### src/rtl/rob_retire_ctrl_if.sv
// Reorder-buffer retrieve bus: head window presented by the buffer and the
// pop request returned by the commit sequencer.
interface rob_retire_ctrl_if #(
  parameter int unsigned EXT_COUNT    = 4,
  parameter int unsigned EXTCOUNTLOG2 = $clog2(EXT_COUNT)
);
  logic [EXT_COUNT-1:0]         slot_valid;
  logic [EXT_COUNT-1:0]         slot_kill;
  logic [EXT_COUNT-1:0][4:0]    slot_dest_reg;
  logic [EXT_COUNT-1:0]         slot_dest_valid;
  logic [EXT_COUNT-1:0][31:0]   slot_result;
  logic [EXT_COUNT-1:0]         slot_is_store;
  logic                         empty;
  logic                         consume;
  logic [EXTCOUNTLOG2-1:0]      consume_count;

  // Buffer side: presents the head window, receives the pop.
  modport master (
    output slot_valid, slot_kill, slot_dest_reg, slot_dest_valid,
           slot_result, slot_is_store, empty,
    input  consume, consume_count
  );

  // Commit sequencer side.
  modport slave (
    input  slot_valid, slot_kill, slot_dest_reg, slot_dest_valid,
           slot_result, slot_is_store, empty,
    output consume, consume_count
  );
endinterface

### src/rtl/rob_retire_ctrl.sv
// Commit sequencer: retires the longest in-order retirable prefix of the
// reorder-buffer head window, issues registered register-file writes,
// commits stores one at a time via req/ack, and supports drain-and-halt.
module rob_retire_ctrl #(
  parameter int unsigned EXT_COUNT    = 4,
  parameter int unsigned RF_PORTS     = 2,
  parameter int unsigned EXTCOUNTLOG2 = $clog2(EXT_COUNT)
) (
  input  logic                        clock,
  input  logic                        reset,
  rob_retire_ctrl_if.slave            rob,
  output logic [RF_PORTS-1:0]         rf_we,
  output logic [RF_PORTS-1:0][4:0]    rf_waddr,
  output logic [RF_PORTS-1:0][31:0]   rf_wdata,
  output logic                        st_commit_req,
  input  logic                        st_commit_ack,
  input  logic                        halt_req,
  output logic                        halted,
  output logic [31:0]                 retired_count
);

  typedef enum logic [1:0] {RUN, ST_WAIT, HALT} state_t;

  state_t state;

  int unsigned                 grp_n;
  int unsigned                 grp_writes;
  int unsigned                 grp_live;
  logic                        grp_stop;
  logic [RF_PORTS-1:0]         grp_we;
  logic [RF_PORTS-1:0][4:0]    grp_waddr;
  logic [RF_PORTS-1:0][31:0]   grp_wdata;

  logic run_retire;
  logic run_store;
  logic run_halt;
  logic wait_ack;

  // Scan the head window for the retirable prefix and map its
  // register writers onto write ports in age order.
  always_comb begin
    grp_n      = 0;
    grp_writes = 0;
    grp_live   = 0;
    grp_stop   = 1'b0;
    grp_we     = '0;
    grp_waddr  = '0;
    grp_wdata  = '0;
    for (int unsigned i = 0; i < EXT_COUNT; i++) begin
      if (!grp_stop) begin
        if (!rob.slot_valid[i] ||
            (!rob.slot_kill[i] && rob.slot_is_store[i]) ||
            (!rob.slot_kill[i] && rob.slot_dest_valid[i] && grp_writes == RF_PORTS)) begin
          grp_stop = 1'b1;
        end else begin
          grp_n = grp_n + 1;
          if (!rob.slot_kill[i]) begin
            grp_live = grp_live + 1;
            if (rob.slot_dest_valid[i]) begin
              for (int unsigned k = 0; k < RF_PORTS; k++) begin
                if (k == grp_writes) begin
                  grp_we[k]    = 1'b1;
                  grp_waddr[k] = rob.slot_dest_reg[i];
                  grp_wdata[k] = rob.slot_result[i];
                end
              end
              grp_writes = grp_writes + 1;
            end
          end
        end
      end
    end
  end

  // Per-state decisions; halt_req in RUN pre-empts both retirement and store start.
  always_comb begin
    run_halt   = (state == RUN) && halt_req;
    run_retire = (state == RUN) && !halt_req && !rob.empty && (grp_n != 0);
    run_store  = (state == RUN) && !halt_req && !rob.empty && (grp_n == 0) &&
                 rob.slot_valid[0] && !rob.slot_kill[0] && rob.slot_is_store[0];
    wait_ack   = (state == ST_WAIT) && st_commit_ack;
  end

  // Buffer pop: a whole group in RUN, or the single store on its ack.
  always_comb begin
    rob.consume       = 1'b0;
    rob.consume_count = '0;
    if (!reset) begin
      if (run_retire) begin
        rob.consume       = 1'b1;
        rob.consume_count = EXTCOUNTLOG2'(grp_n - 1);
      end else if (wait_ack) begin
        rob.consume       = 1'b1;
        rob.consume_count = '0;
      end
    end
  end

  // State machine with registered write ports, store request, halt flag and counter.
  always_ff @(posedge clock or posedge reset) begin
    if (reset) begin
      state         <= RUN;
      rf_we         <= '0;
      rf_waddr      <= '0;
      rf_wdata      <= '0;
      st_commit_req <= 1'b0;
      halted        <= 1'b0;
      retired_count <= '0;
    end else begin
      rf_we <= '0;
      case (state)
        RUN: begin
          if (run_halt) begin
            state  <= HALT;
            halted <= 1'b1;
          end else if (run_retire) begin
            rf_we         <= grp_we;
            retired_count <= retired_count + 32'(grp_live);
            for (int unsigned k = 0; k < RF_PORTS; k++) begin
              if (grp_we[k]) begin
                rf_waddr[k] <= grp_waddr[k];
                rf_wdata[k] <= grp_wdata[k];
              end
            end
          end else if (run_store) begin
            state         <= ST_WAIT;
            st_commit_req <= 1'b1;
          end
        end
        ST_WAIT: begin
          if (st_commit_ack) begin
            st_commit_req <= 1'b0;
            retired_count <= retired_count + 32'd1;
            state         <= halt_req ? HALT : RUN;
            halted        <= halt_req;
          end
        end
        HALT: begin
          if (!halt_req) begin
            state  <= RUN;
            halted <= 1'b0;
          end
        end
        default: begin
          state  <= RUN;
          halted <= 1'b0;
        end
      endcase
    end
  end

endmodule

### src/flat_wrapper.sv
// flat-port wrapper written by rule: the top's interface ports become plain ports
module rob_retire_ctrl_flat 
#(
  parameter int unsigned EXT_COUNT    = 4,
  parameter int unsigned RF_PORTS     = 2,
  parameter int unsigned EXTCOUNTLOG2 = $clog2(EXT_COUNT)
)
  (clock, reset, rf_we, rf_waddr, rf_wdata, st_commit_req, st_commit_ack, halt_req, halted, retired_count, rob_slot_valid, rob_slot_kill, rob_slot_dest_reg, rob_slot_dest_valid, rob_slot_result, rob_slot_is_store, rob_empty, rob_consume, rob_consume_count);
  rob_retire_ctrl_if #(.EXT_COUNT(EXT_COUNT), .EXTCOUNTLOG2(EXTCOUNTLOG2)) rob_i ();
  input  logic clock;
  input  logic reset;
  output logic [RF_PORTS-1:0] rf_we;
  output logic [RF_PORTS-1:0][4:0] rf_waddr;
  output logic [RF_PORTS-1:0][31:0] rf_wdata;
  output logic st_commit_req;
  input  logic st_commit_ack;
  input  logic halt_req;
  output logic halted;
  output logic [31:0] retired_count;
  input wire logic [$bits(rob_i.slot_valid)-1:0] rob_slot_valid;
  input wire logic [$bits(rob_i.slot_kill)-1:0] rob_slot_kill;
  input wire logic [$bits(rob_i.slot_dest_reg)-1:0] rob_slot_dest_reg;
  input wire logic [$bits(rob_i.slot_dest_valid)-1:0] rob_slot_dest_valid;
  input wire logic [$bits(rob_i.slot_result)-1:0] rob_slot_result;
  input wire logic [$bits(rob_i.slot_is_store)-1:0] rob_slot_is_store;
  input wire logic [$bits(rob_i.empty)-1:0] rob_empty;
  output wire logic [$bits(rob_i.consume)-1:0] rob_consume;
  output wire logic [$bits(rob_i.consume_count)-1:0] rob_consume_count;
  assign rob_i.slot_valid = rob_slot_valid;
  assign rob_i.slot_kill = rob_slot_kill;
  assign rob_i.slot_dest_reg = rob_slot_dest_reg;
  assign rob_i.slot_dest_valid = rob_slot_dest_valid;
  assign rob_i.slot_result = rob_slot_result;
  assign rob_i.slot_is_store = rob_slot_is_store;
  assign rob_i.empty = rob_empty;
  assign rob_consume = rob_i.consume;
  assign rob_consume_count = rob_i.consume_count;
  rob_retire_ctrl #(.EXT_COUNT(EXT_COUNT), .RF_PORTS(RF_PORTS), .EXTCOUNTLOG2(EXTCOUNTLOG2)) u_core (.clock(clock), .reset(reset), .rob(rob_i), .rf_we(rf_we), .rf_waddr(rf_waddr), .rf_wdata(rf_wdata), .st_commit_req(st_commit_req), .st_commit_ack(st_commit_ack), .halt_req(halt_req), .halted(halted), .retired_count(retired_count));
endmodule
### config.mk
export PLATFORM = ihp-sg13g2
export DESIGN_NAME = rob_retire_ctrl_flat
export DESIGN_NICKNAME = d
export VERILOG_FILES = /design/src/rtl/rob_retire_ctrl_if.sv /design/src/rtl/rob_retire_ctrl.sv /design/src/flat_wrapper.sv
export SDC_FILE = /design/constraint.sdc
export NUM_CORES = 1
export LEC_CHECK = 0
export BUFFER_PORTS_ARGS = -buffer_cell sg13g2_buf_2
export CAP_MARGIN = 10
export CORE_UTILIZATION = 30
export DETAILED_ROUTE_END_ITERATION = 8
export SYNTH_ARGS = -nofsm -noshare
export SYNTH_HDL_FRONTEND = slang
export SYNTH_SLANG_ARGS = --single-unit
### constraint.sdc
create_clock -name clock -period 3.1 [get_ports clock]
set_input_delay 0.155 -clock clock [delete_from_list [all_inputs] [get_ports clock]]
set_output_delay 0.155 -clock clock [all_outputs]
set_load 0.005 [all_outputs]
Yosys cells after proc, flatten, opt, wreduce, memory -nomap -nowiden. Index checks and enable logic that the tools add are counted.

Register bits after elaboration: 112. Bits in latches: 0. RAM bits: 0. ROM bits: 0. Input bits: 169. Word-level logic and storage cells: 212. Memories: 0.

Add/subtract/negate cells: 11. Multipliers: 0. Divide/modulo/power cells: 0. $lt $le $gt $ge: 0. Equality and inequality tests: 17. Shift operators: 0. Multiplexer cells: 125. Bitwise operators: 1. Reductions and logical operators: 49.

Operators with widths (number): 32-bit two-way mux (38); 64-bit two-way mux (12); 32-bit by 1-bit adder with 32-bit output, second input constant (9); 32-bit zero test (4); 10-bit two-way mux (12); 1-bit by 32-bit equality test with 1-bit output, first input constant (3); 32-bit by 2-bit equality test with 1-bit output, second input constant (3); 32-bit one-hot mux with 2 select lines (1); 2-bit two-way mux (23); 5-bit two-way mux (9); 32-bit adder (1); 32-bit nonzero test (1); 1-bit two-way mux (27); 1-bit logical AND (19); 4-bit AND reduction (4); 1-bit zero test (10); 2-bit != test, second input constant (4); 1-bit logical OR (7); 2-bit by 1-bit != test with 1-bit output, second input constant (3); 2-bit one-hot mux with 3 select lines (1); 5-bit AND reduction (1); 3-bit by 1-bit != test with 1-bit output, second input constant (1); 3-bit != test, second input constant (1); 1-bit one-hot mux with 3 select lines (1); 8 further kinds (8).

Depth between registers and ports, before layout. Gate-level depths: netlist of the first run.

Word-level depth: 28. Depth in mapped cells: 16. Gate-level depth less buffers: 9.

Worst setup path after synthesis of the first run. No wires, ideal clock.

Kind: input-to-reg. Start: input port rob_slot_kill[0]. End: register u_core.retired_count[25]. Setup time: 126 ps. Arrival time: 1677 ps. Path slack: 1297 ps. Stages: 15. Buffers on the path: 6. Cells stage by stage: buf_8 -> or2_1 -> buf_4 -> nor4_2 -> buf_4 -> a21o_2 -> buf_8 -> nor2_2 -> a221oi_1 -> nor3_2 -> a221oi_1 -> buf_4 -> buf_8 -> nand3b_1 -> xnor2_1.

Word-level cells in the longest chain between the ends: 23.

RTL lines: start: declaration (line flat_wrapper.sv:21) `input wire logic [$bits(rob_i.slot_kill)-1:0] rob_slot_kill;`; branches (longest 23 deep; another with 32-bit by 1-bit adder with 32-bit output); end signal: assignment (line rob_retire_ctrl.sv:118) `retired_count <= retired_count + 32'(grp_live);`; end signal: assignment (line rob_retire_ctrl.sv:133) `retired_count <= retired_count + 32'd1;`; end: declaration (line rob_retire_ctrl.sv:19) `output logic [31:0] retired_count`.

Parallel ways; which one is timed is not known. The select of a mux whose other input is x is not followed. A chain may end at the register's enable or synchronous reset.

Worst setup path after layout of the first run.
Start: input port rob_slot_valid[1]. End: register u_core.rf_wdata[45] in the netlist's numbering.

Word-level cells in the longest chain between the ends: 18.

RTL lines: start: declaration (line flat_wrapper.sv:20) `input wire logic [$bits(rob_i.slot_valid)-1:0] rob_slot_valid;`; 1-bit zero test (*) (line rob_retire_ctrl.sv:51) `if (!rob.slot_valid[i] ||`; 1-bit logical OR (*) (line rob_retire_ctrl.sv:51); 1-bit logical OR (*) (line rob_retire_ctrl.sv:52) `(!rob.slot_kill[i] && rob.slot_is_store[i]) ||`; branches (longest 15 deep; another with 32-bit by 1-bit adder with 32-bit output); end signal: indexed assignment (line rob_retire_ctrl.sv:122) `rf_wdata[k] <= grp_wdata[k];`; end: declaration (line rob_retire_ctrl.sv:14) `output logic [RF_PORTS-1:0][31:0] rf_wdata,`.

Mark *: on every way between the ends.

==> results of run 1 <==
tightest hold or removal path: stages:
cell and delay, ns:
buf_2 0.08, inv_1 0.04, a21oi_1 0.03
cells by family (layout without fill, tap and decap cells):
family | after synthesis | count (layout) | share of synthesized area
simple gates | 298 | 298 | 0.2167
compound gates | 215 | 215 | 0.1872
flops | 112 | 112 | 0.4393
buf+inv | 94 | 419 | 0.06507
mux | 36 | 36 | 0.05229
xor+xnor | 34 | 34 | 0.03951
worst paths after layout:
| kind | start | to | slack, ns | depth (start not counted) |
|---|---|---|---|---|
| setup reg to reg | u_core.retired_count[8]$_DFFE_PP0P_ | u_core.retired_count[31]$_DFFE_PP0P_ | 1.01 | 9 |
| hold / removal | halt_req | u_core.state[1]$_DFFE_PP0P_ | 0.04 | 3 |
| min in group asynchronous | reset | u_core.retired_count[0]$_DFFE_PP0P_ | 0.24 | 2 |
| max in group asynchronous | reset | u_core.rf_wdata[13]$_DFFE_PP0P_ | 2.10 | 5 |
| setup / recovery | rob_slot_valid[1] | u_core.rf_wdata[45]$_DFFE_PP0P_ | 0.96 | 10 |
| hold reg to reg | u_core.retired_count[31]$_DFFE_PP0P_ | u_core.retired_count[31]$_DFFE_PP0P_ | 0.28 | 1 |
state kept, by name, indices dropped and copies added, names as in the netlist:
signal	count
u_core.rf_wdata	64
u_core.retired_count	32
u_core.rf_waddr	10
u_core.rf_we	2
u_core.state	2
u_core.halted	1
u_core.st_commit_req	1
through the flow:
step	setup slack, ns	hold slack (ns)	std cells	total power (W)
2_1_floorplan	0.8152	0.2344	789	0.002266
3_3_place_gp	0.6727	0.2769	1097	0.002451
3_5_place_dp	0.6122	0.2730	1097	0.002454
4_1_cts	0.9270	0.01135	1114	0.003650
5_1_grt	0.7402	0.02076	1114	0.003747
6_report	0.9571	0.04009	1114	0.003624
area by class of cell:
| class | instances | area (sq um) |
|---|---|---|
| Sequential cell | 112 | 5487 |
| Multi-Input combinational cell | 583 | 6194 |
| Inverter | 22 | 119.8 |
| Fill cell | 2615 | 24940 |
| Timing Repair Buffer | 380 | 3279 |
| Clock buffer | 17 | 749.3 |
Yosys cell counts:
cell,instances,area (sq um)
dfrbpq_1,112,5487
nor2_1,94,682.2
a22oi_1,75,813.6
nand2_1,55,399.2
o21ai_1,49,444.5
buf_1,47,341.1
a21oi_1,43,390.1
a221oi_1,43,624.2
and2_1,42,381.0
mux2_1,36,653.2
inv_1,22,119.8
xnor2_1,19,275.8
nor3_1,17,154.2
nand3_1,16,145.2
xor2_1,15,217.7
buf_2,12,108.9
nor4_2,11,239.5
nand3b_1,10,127.0
nand2b_1,9,81.65
nand4_1,9,97.98
nor2b_1,8,72.58
buf_4,7,101.6
nor4_1,7,76.20
buf_8,6,141.5
or2_1,6,54.43
and4_1,5,72.58
a21o_1,4,50.80
nor3_2,2,32.66
or4_1,2,29.03
a21o_2,1,14.52
and3_1,1,12.70
and3_2,1,12.70
nor2_2,1,10.89
nor2b_2,1,12.70
or3_1,1,12.70
cell usage in the layout (no fill, tap or decap), types with 16 or more instances in the layout:
cell | Yosys | routed
a22oi_1 | 75 | 75
dfrbpq_1 | 112 | 112
a221oi_1 | 43 | 43
buf_16 | 0 | 16
mux2_1 | 36 | 36
xnor2_1 | 19 | 19
nand2_1 | 55 | 55
buf_1 | 47 | 93
and2_1 | 42 | 42
nand3_1 | 16 | 16
buf_2 | 12 | 287
nor2_1 | 94 | 94
inv_1 | 22 | 22
a21oi_1 | 43 | 43
nor3_1 | 17 | 17
o21ai_1 | 49 | 49
routing by layer:
layer | up-vias | routed length (microns) | track usage
Metal3 | 272 | 17440 | 0.1399
Metal4 | 4 | 2186 | 0.006582
Metal1 | 3581 | - | -
Metal5 | - | 8 | 0
Metal2 | 3404 | 19520 | 0.2200
power groups by stage:
| stage | Combinational, W | Clock (W) | Sequential (W) |
|---|---|---|---|
| 2_1_floorplan | 0.000173 | 0 | 0.00209 |
| 3_3_place_gp | 0.000358 | 0 | 0.00209 |
| 3_5_place_dp | 0.000361 | 0 | 0.00209 |
| 4_1_cts | 0.000362 | 0.00121 | 0.00207 |
| 5_1_grt | 0.000397 | 0.00127 | 0.00208 |
| 6_report | 0.000361 | 0.00119 | 0.00207 |
==> metrics.txt, run 1 <==
status=finished, violations left; failing checks=fanout limit; CTS tree=done; worst slew pin tran=0.8371 ns; Final Util=0.3882; DRT iter0 DRCs=516; CP max FO=8; Net Sw Power=0.0006491 W; row cnt=53; first-pass GRT wire length=56920 microns; final wirelength=39150 microns; CTS buffer count=17; synth warn=1; Tapcells=0; max-fanout violation count=1; skew final=0.02444 ns; Slowest Stage Delay on Critical Path=0.69 ns; PwrDens=229.0 nW/um^2; layout cell share with drive strength beyond 1=0.2882; wire length per cell=35.15 microns; Cell variety after synth=35; Post-DP Area=15080 sq um; DR vias/cell=6.518; Hold Crit Class=primary input to flip-flop; leak pwr=1637 nW; routability cong.=0.5926; Gate Count Post-Synth=789; clock tree buffer depth=2; crit path launch type=primary input; die span in x=239.1 microns; Synth-to-Final Area Change=26.69%; Mapped Avg Cell Area=15.84 sq um; sequential share of the synthesized area=0.4393; Internal=0.002974 W; drt drc=0; die area=57160 sq um; Fin. Hold Viols=0; router iterations before antenna repair=5; port bufs=281; vias=7261; fmax=466.7 MHz; post-route ant nets=0; crit path time final=2.143 ns; unrepaired setup endpoints after global routing=no; Max rail drop VDD=2964 uV; GR Overflow Total=0; critical path class=primary input to flip-flop; critical-path cell list=buf_2, nand2b_1, nor2_1, xnor2_1, nand3b_1, a221oi_1, buf_2, a22oi_1, o21ai_1, mux2_1; final setup fails=0; CTS H-tree depth=4; GRT Overall Usage=0.08931; final instance area=15830 sq um; Worst Path Required=3.30 ns; initial antenna violation count=0; Synth Cell Area=12490 sq um; number of global-route vias before repair=7423; Die Ht=239.1 microns; CP top delay family=compound AO/OA/AOI/OAI gates; crit-path most repeated cell=buf_2; # hold bufs at CTS=0; syn_nets=958; final net count=1285; CP endpoint kind=flip-flop; period utilization=0.6913; # Post-CTS Setup Buffers=0; Core Region=40770 sq um; TNS Setup=0 ns; Comb pwr share=0.100; HPWL Detailed=32590 microns; CP arrival=2.34 ns; largest net degree at the start of global routing=17; starting density of the core=0.3064; io pins=282; post-CTS resize count=0; Flop pwr share=0.572; flops & latches, synth=112; Clock Sinks=112; CP Buf/Inv Count=2; Final Slew Violations=0; CP max-delay cell=a221oi_1; clk slew on worst S/H paths=0.03 ns; Antenna Cells=0; CTS root buf=buf_8; Clk network pwr share=0.328; max-cap viol count=0; Rel. slew slack=0.6662; Skew-Pair Late Insertion Delay=0.32 ns; sw frac=0.1791
Note: power is estimated with default switching activity, not from simulation.
==> inputs of run 2 (changes only) <==
clock period = 2.2 ns   (was 3.1 ns; I/O delays follow)
==> metrics.txt, run 2 (synthesis gave the netlist of run 1 again) <==
final net count=1311 (+2.0%); skew final=0.004635 ns (-0.01980 ns); final instance area=16090 sq um (+1.7%); CP arrival=2.10 ns (-0.24 ns); PwrDens=317.9 nW/um^2 (+39%); TNS Setup=0 ns (unchanged); leak pwr=1626 nW (-0.69%); drt drc=0 (unchanged); first-pass GRT wire length=57300 microns (+0.68%); final setup fails=0 (unchanged); largest net degree at the start of global routing=17 (unchanged); Fillers=2609 (-0.23%); GR Overflow Total=0 (unchanged); Final Slew Violations=0 (unchanged); die area=57160 sq um (unchanged); clk slew on worst S/H paths=0.03 ns (about the same); period utilization=0.8766; Die Ht=239.1 microns (unchanged); HPWL Detailed=32440 microns (-0.48%); critical path class=flip-flop to flip-flop; Skew-Pair Late Insertion Delay=0.30 ns (-0.02 ns); wire length on Metal3=17440 microns (about the same); commonest non-fill, non-tap cell in the layout=buf_2; commonest cells after routing, fill and taps aside=buf_2 (295), dfrbpq_1 (112), buf_1 (105); DR vias/cell=6.314 (-3.1%); port bufs=281 (unchanged); row cnt=53 (unchanged); Post-DP Area=15290 sq um (+1.4%); Clock Sinks=112 (unchanged); GRT Overall Usage=0.08926 (about the same); CP endpoint kind=flip-flop; Core Region=40770 sq um (unchanged); CTS buffer count=17 (unchanged); Worst Path Required=2.37 ns (-0.93 ns); CTS tree=done; Rel. slew slack=0.7987 (+0.1326); wl on Metal2=20190 microns (+3.4%); max-fanout violation count=1 (unchanged); fmax=518.5 MHz; clock tree buffer depth=2 (unchanged); max-cap viol count=0 (unchanged); final wirelength=38850 microns (-0.78%); Antenna Cells=0 (unchanged); Regs by FF count=u_core.rf_wdata (64), u_core.retired_count (32), u_core.rf_waddr (10); Metal4 WL post-DR=1226 microns (-44%); routability cong.=0.5855 (-1.2%); crit path launch type=flip-flop; Slowest Stage Delay on Critical Path=0.24 ns (-0.45 ns); unrepaired setup endpoints after global routing=no; # Post-CTS Setup Buffers=0 (unchanged); CP top delay family=simple AND/OR/NAND/NOR gates; die span in x=239.1 microns (unchanged); Hold Crit Class=primary input to flip-flop; starting density of the core=0.3064 (unchanged); CTS H-tree depth=4 (unchanged); Fin. Hold Viols=0 (unchanged); Synth-to-Final Area Change=28.80%; layout cell share with drive strength beyond 1=0.2921 (+0.003954); CP max-delay cell=dfrbpq_1; crit-path most repeated cell=and4_1; CP Buf/Inv Count=0 (-2); critical-path cell list=nand4_1, or3_1, nor3_2, and3_2, and4_1, and4_1, nand2_1, nor3_1, xnor2_1; Biggest register=u_core.rf_wdata; max FFs per register=64 (unchanged); Max rail drop VDD=6857 uV (+130%); wire length per cell=34.08 microns (-3.0%); number of global-route vias before repair=7503 (+1.1%); initial antenna violation count=0 (unchanged); vias=7198 (-0.87%); crit path time final=1.929 ns; worst slew pin tran=0.5047 ns (-0.3324 ns); post-route ant nets=0 (unchanged); CTS root buf=buf_8; DRT iter0 DRCs=547 (+6.0%); io pins=282 (unchanged); status=finished, violations left; failing checks=fanout limit; router iterations before antenna repair=5 (unchanged); Tapcells=0 (unchanged); CP max FO=5 (-3)
[run 2: cell types whose count changed in the layout (fill, tap and decap cells not counted), sizes merged]
cell / change
dlygate4sd3: +3
buf: +23
[run 2: per-layer routing]
| metal | track usage | share of wire | vias to the layer above |
|---|---|---|---|
| Metal1 | - | - | 3639 |
| Metal3 | 0.1430 | 0.45 | 193 |
| Metal2 | 0.2216 | 0.52 | 3366 |
| Metal4 | 0.0007653 | 0.032 | 0 |
| Metal5 | 0 | 0 | - |
[run 2: final cells by class]
class	count	area, sq um	area share
sequential	112	5487	0.3410
multi-input combinational	583	6194	0.3849
clock buffer	17	749.3	0.04657
timing repair buffer	406	3540	0.2200
inverter	22	121.6	0.007554
[run 2: timing repair]
action / 4_1_cts / 5_1_grt
endpoints found under the hold margin: 3 / 0
resized for setup: 0 / 0
hold buffers: 3 / 0
[run 2: per-stage QoR]
stage	power, W	util	cells	setup WS [ns]	hold slack, ns
final	0.005115	0.3947	1140	0.2714	0.04850
after global routing	0.005282	0.3947	1140	0.1080	0.03150
after CTS	0.005153	0.3947	1140	0.2692	0.02889
after detailed placement	0.003464	0.3751	1120	0.06428	0.2724
after global placement	0.003458	0.3751	1120	0.1437	0.2715
after floorplan	0.003184	-	789	0.4305	0.1894
[run 2: worst reg2reg max path: stages (launching register included)]
cell and delay, ns:
dfrbpq_1 0.24, nand4_1 0.15, or3_1 0.24, nor3_2 0.14, and3_2 0.20, and4_1 0.21
and4_1 0.20, nand2_1 0.15, nor3_1 0.15, xnor2_1 0.12
[run 2: final timing paths]
kind	endpoint	slack, ns	startpoint	cells after the start
max in group asynchronous	u_core.rf_wdata[40]$_DFFE_PP0P_	1.46	reset	5
setup reg to reg	u_core.retired_count[28]$_DFFE_PP0P_	0.27	u_core.retired_count[8]$_DFFE_PP0P_	9
hold reg to reg	u_core.retired_count[31]$_DFFE_PP0P_	0.27	u_core.retired_count[31]$_DFFE_PP0P_	1
setup / recovery	u_core.retired_count[28]$_DFFE_PP0P_	0.27	u_core.retired_count[8]$_DFFE_PP0P_	9
hold / removal	u_core.st_commit_req$_DFFE_PP0P_	0.05	rob_empty	4
min in group asynchronous	u_core.rf_waddr[8]$_DFFE_PP0P_	0.11	reset	2
[run 2: power by group]
part / switching [W] / internal (W)
logic: 0.000280 / 0.000237
registers: 0.0000510 / 0.00287
clock network: 0.000586 / 0.00109
total: 0.000917 / 0.00420
==> inputs of run 3 (changes only) <==
PLACE_DENSITY = 0.56   (was default)
==> metrics.txt, run 3 (synthesis gave the netlist of run 1 again) <==
status=finished, violations left; failing checks=fanout limit; leak pwr=1621 nW (-0.27%); GRT Overall Usage=0.09112 (+0.001863); CTS H-tree depth=4 (unchanged); CTS buffer count=17 (unchanged); final wirelength=39960 microns (+2.9%); Rel. slew slack=0.8583 (+0.05964); wire length per cell=35.14 microns (+3.1%); drt drc=0 (unchanged); clock tree buffer depth=2 (unchanged); io pins=282 (unchanged); max-cap viol count=0 (unchanged); Hold Crit Class=primary input to flip-flop; commonest non-fill, non-tap cell in the layout=buf_2; GR Overflow Total=0 (unchanged); port bufs=281 (unchanged); Regs by FF count=u_core.rf_wdata (64), u_core.retired_count (32), u_core.rf_waddr (10); Design Power=0.005134 W (+0.36%); Top Metal Used=Metal5; Metal4 WL post-DR=1171 microns (-4.5%); Clock Sinks=112 (unchanged); skew final=0.002408 ns (-0.002228 ns); worst slew pin tran=0.3552 ns (-0.1495 ns); Biggest register=u_core.rf_wdata; Die Ht=239.1 microns (unchanged); largest net degree at the start of global routing=17 (unchanged); DRT iter0 DRCs=453 (-17%); CP max FO=5 (unchanged); # Post-CTS Setup Buffers=0 (unchanged); layout cell share with drive strength beyond 1=0.2911 (-0.0009883); first-pass GRT wire length=58200 microns (+1.6%); CP max-delay cell=or3_1; number of global-route vias before repair=7680 (+2.4%); TNS Setup=0 ns (unchanged); Worst Path Required=2.37 ns (about the same); critical path class=flip-flop to flip-flop; Max rail drop VDD=6595 uV (-3.8%); critical-path cell list=nand4_1, or3_1, nor3_2, and3_2, and4_1, and4_1, nand2_1, nor3_1, xnor2_1; PwrDens=319.2 nW/um^2 (+0.41%); Antenna Cells=0 (unchanged); final net count=1308 (-0.23%); DR vias/cell=6.351 (+0.58%); Synth-to-Final Area Change=28.74% (about the same); max FFs per register=64 (unchanged); crit path launch type=flip-flop; initial antenna violation count=0 (unchanged); Fillers=2638 (+1.1%); HPWL Detailed=33640 microns (+3.7%); Tapcells=0 (unchanged); post-CTS resize count=0 (unchanged); vias=7221 (+0.32%); Skew-Pair Late Insertion Delay=0.30 ns (about the same); Final Util=0.3945 (about the same); CP arrival=2.09 ns (about the same); WHS=0.04701 ns (-0.001491 ns); Core Region=40770 sq um (unchanged); CTS root buf=buf_8; crit-path most repeated cell=and4_1; CTS tree=done; CP Buf/Inv Count=0 (unchanged); clk slew on worst S/H paths=0.03 ns (about the same); starting density of the core=0.3064 (unchanged); Fin. Hold Viols=0 (unchanged); router iterations before antenna repair=4 (-1); wire length on Metal3=18210 microns (+4.5%); unrepaired setup endpoints after global routing=no; commonest cells after routing, fill and taps aside=buf_2 (293), dfrbpq_1 (112), buf_1 (104); Final Slew Violations=0 (unchanged); wl on Metal2=20520 microns (+1.6%); crit path time final=1.914 ns (-0.01468 ns); CP top delay family=simple AND/OR/NAND/NOR gates; CP endpoint kind=flip-flop; die area=57160 sq um (unchanged); die span in x=239.1 microns (unchanged); routability cong.=0.5781 (-1.3%); post-route ant nets=0 (unchanged); max-fanout violation count=1 (unchanged); final setup fails=0 (unchanged); Slowest Stage Delay on Critical Path=0.24 ns (about the same); row cnt=53 (unchanged); fmax=522.5 MHz (+0.77%); period utilization=0.8699 (-0.006673)
-- run 3: worst register-to-register path, stage by stage (launching register included) --
cell      delay, ns
dfrbpq_1       0.23
nand4_1        0.15
or3_1          0.24
nor3_2         0.14
and3_2         0.19
and4_1         0.21
and4_1         0.20
nand2_1        0.14
nor3_1         0.16
xnor2_1        0.12
-- run 3: final timing paths --
| path | slack, ns | cells after the start | from | end |
|---|---|---|---|---|
| min in group asynchronous | 0.13 | 2 | reset | u_core.rf_waddr[0]$_DFFE_PP0P_ |
| max | 0.29 | 9 | u_core.retired_count[7]$_DFFE_PP0P_ | u_core.retired_count[30]$_DFFE_PP0P_ |
| min | 0.05 | 4 | rob_empty | u_core.state[0]$_DFFE_PP0P_ |
| min reg2reg | 0.28 | 1 | u_core.retired_count[31]$_DFFE_PP0P_ | u_core.retired_count[31]$_DFFE_PP0P_ |
| max reg2reg | 0.29 | 9 | u_core.retired_count[7]$_DFFE_PP0P_ | u_core.retired_count[30]$_DFFE_PP0P_ |
| max in group asynchronous | 1.52 | 4 | reset | u_core.retired_count[3]$_DFFE_PP0P_ |
-- run 3: area by class of cell --
type                            count  area, sq um  area share
Inverter                           22        121.6    0.007558
Multi-Input combinational cell    583         6194      0.3851
Sequential cell                   112         5487      0.3411
Clock buffer                       17        749.3     0.04659
Timing Repair Buffer              403         3533      0.2196
-- run 3: layer usage --
metal,track usage,up-vias
Metal2,0.2205,3412
Metal1,-,3629
Metal4,0.001684,2
Metal3,0.1493,178
Metal5,0.0004223,-
-- run 3: stage by stage --
stage | area, sq um | cells | setup WS, ns
5_1_grt | 16080 | 1137 | 0.1030
2_1_floorplan | 12500 | 789 | 0.4305
3_5_place_dp | 15290 | 1117 | 0.09002
6_report | 16080 | 1137 | 0.2861
3_3_place_gp | 15290 | 1117 | 0.1558
4_1_cts | 16080 | 1137 | 0.2700
-- run 3: where the power goes --
group          internal (W)  switching (W)
clock network       0.00109       0.000598
registers           0.00287      0.0000544
logic              0.000237       0.000283
-- run 3: timing repair --
| action | 4_1_cts | 5_1_grt |
|---|---|---|
| endpoints found under the setup margin | 0 | 0 |
| hold endpoints to repair | 3 | 0 |
| hold buffers | 3 | 0 |
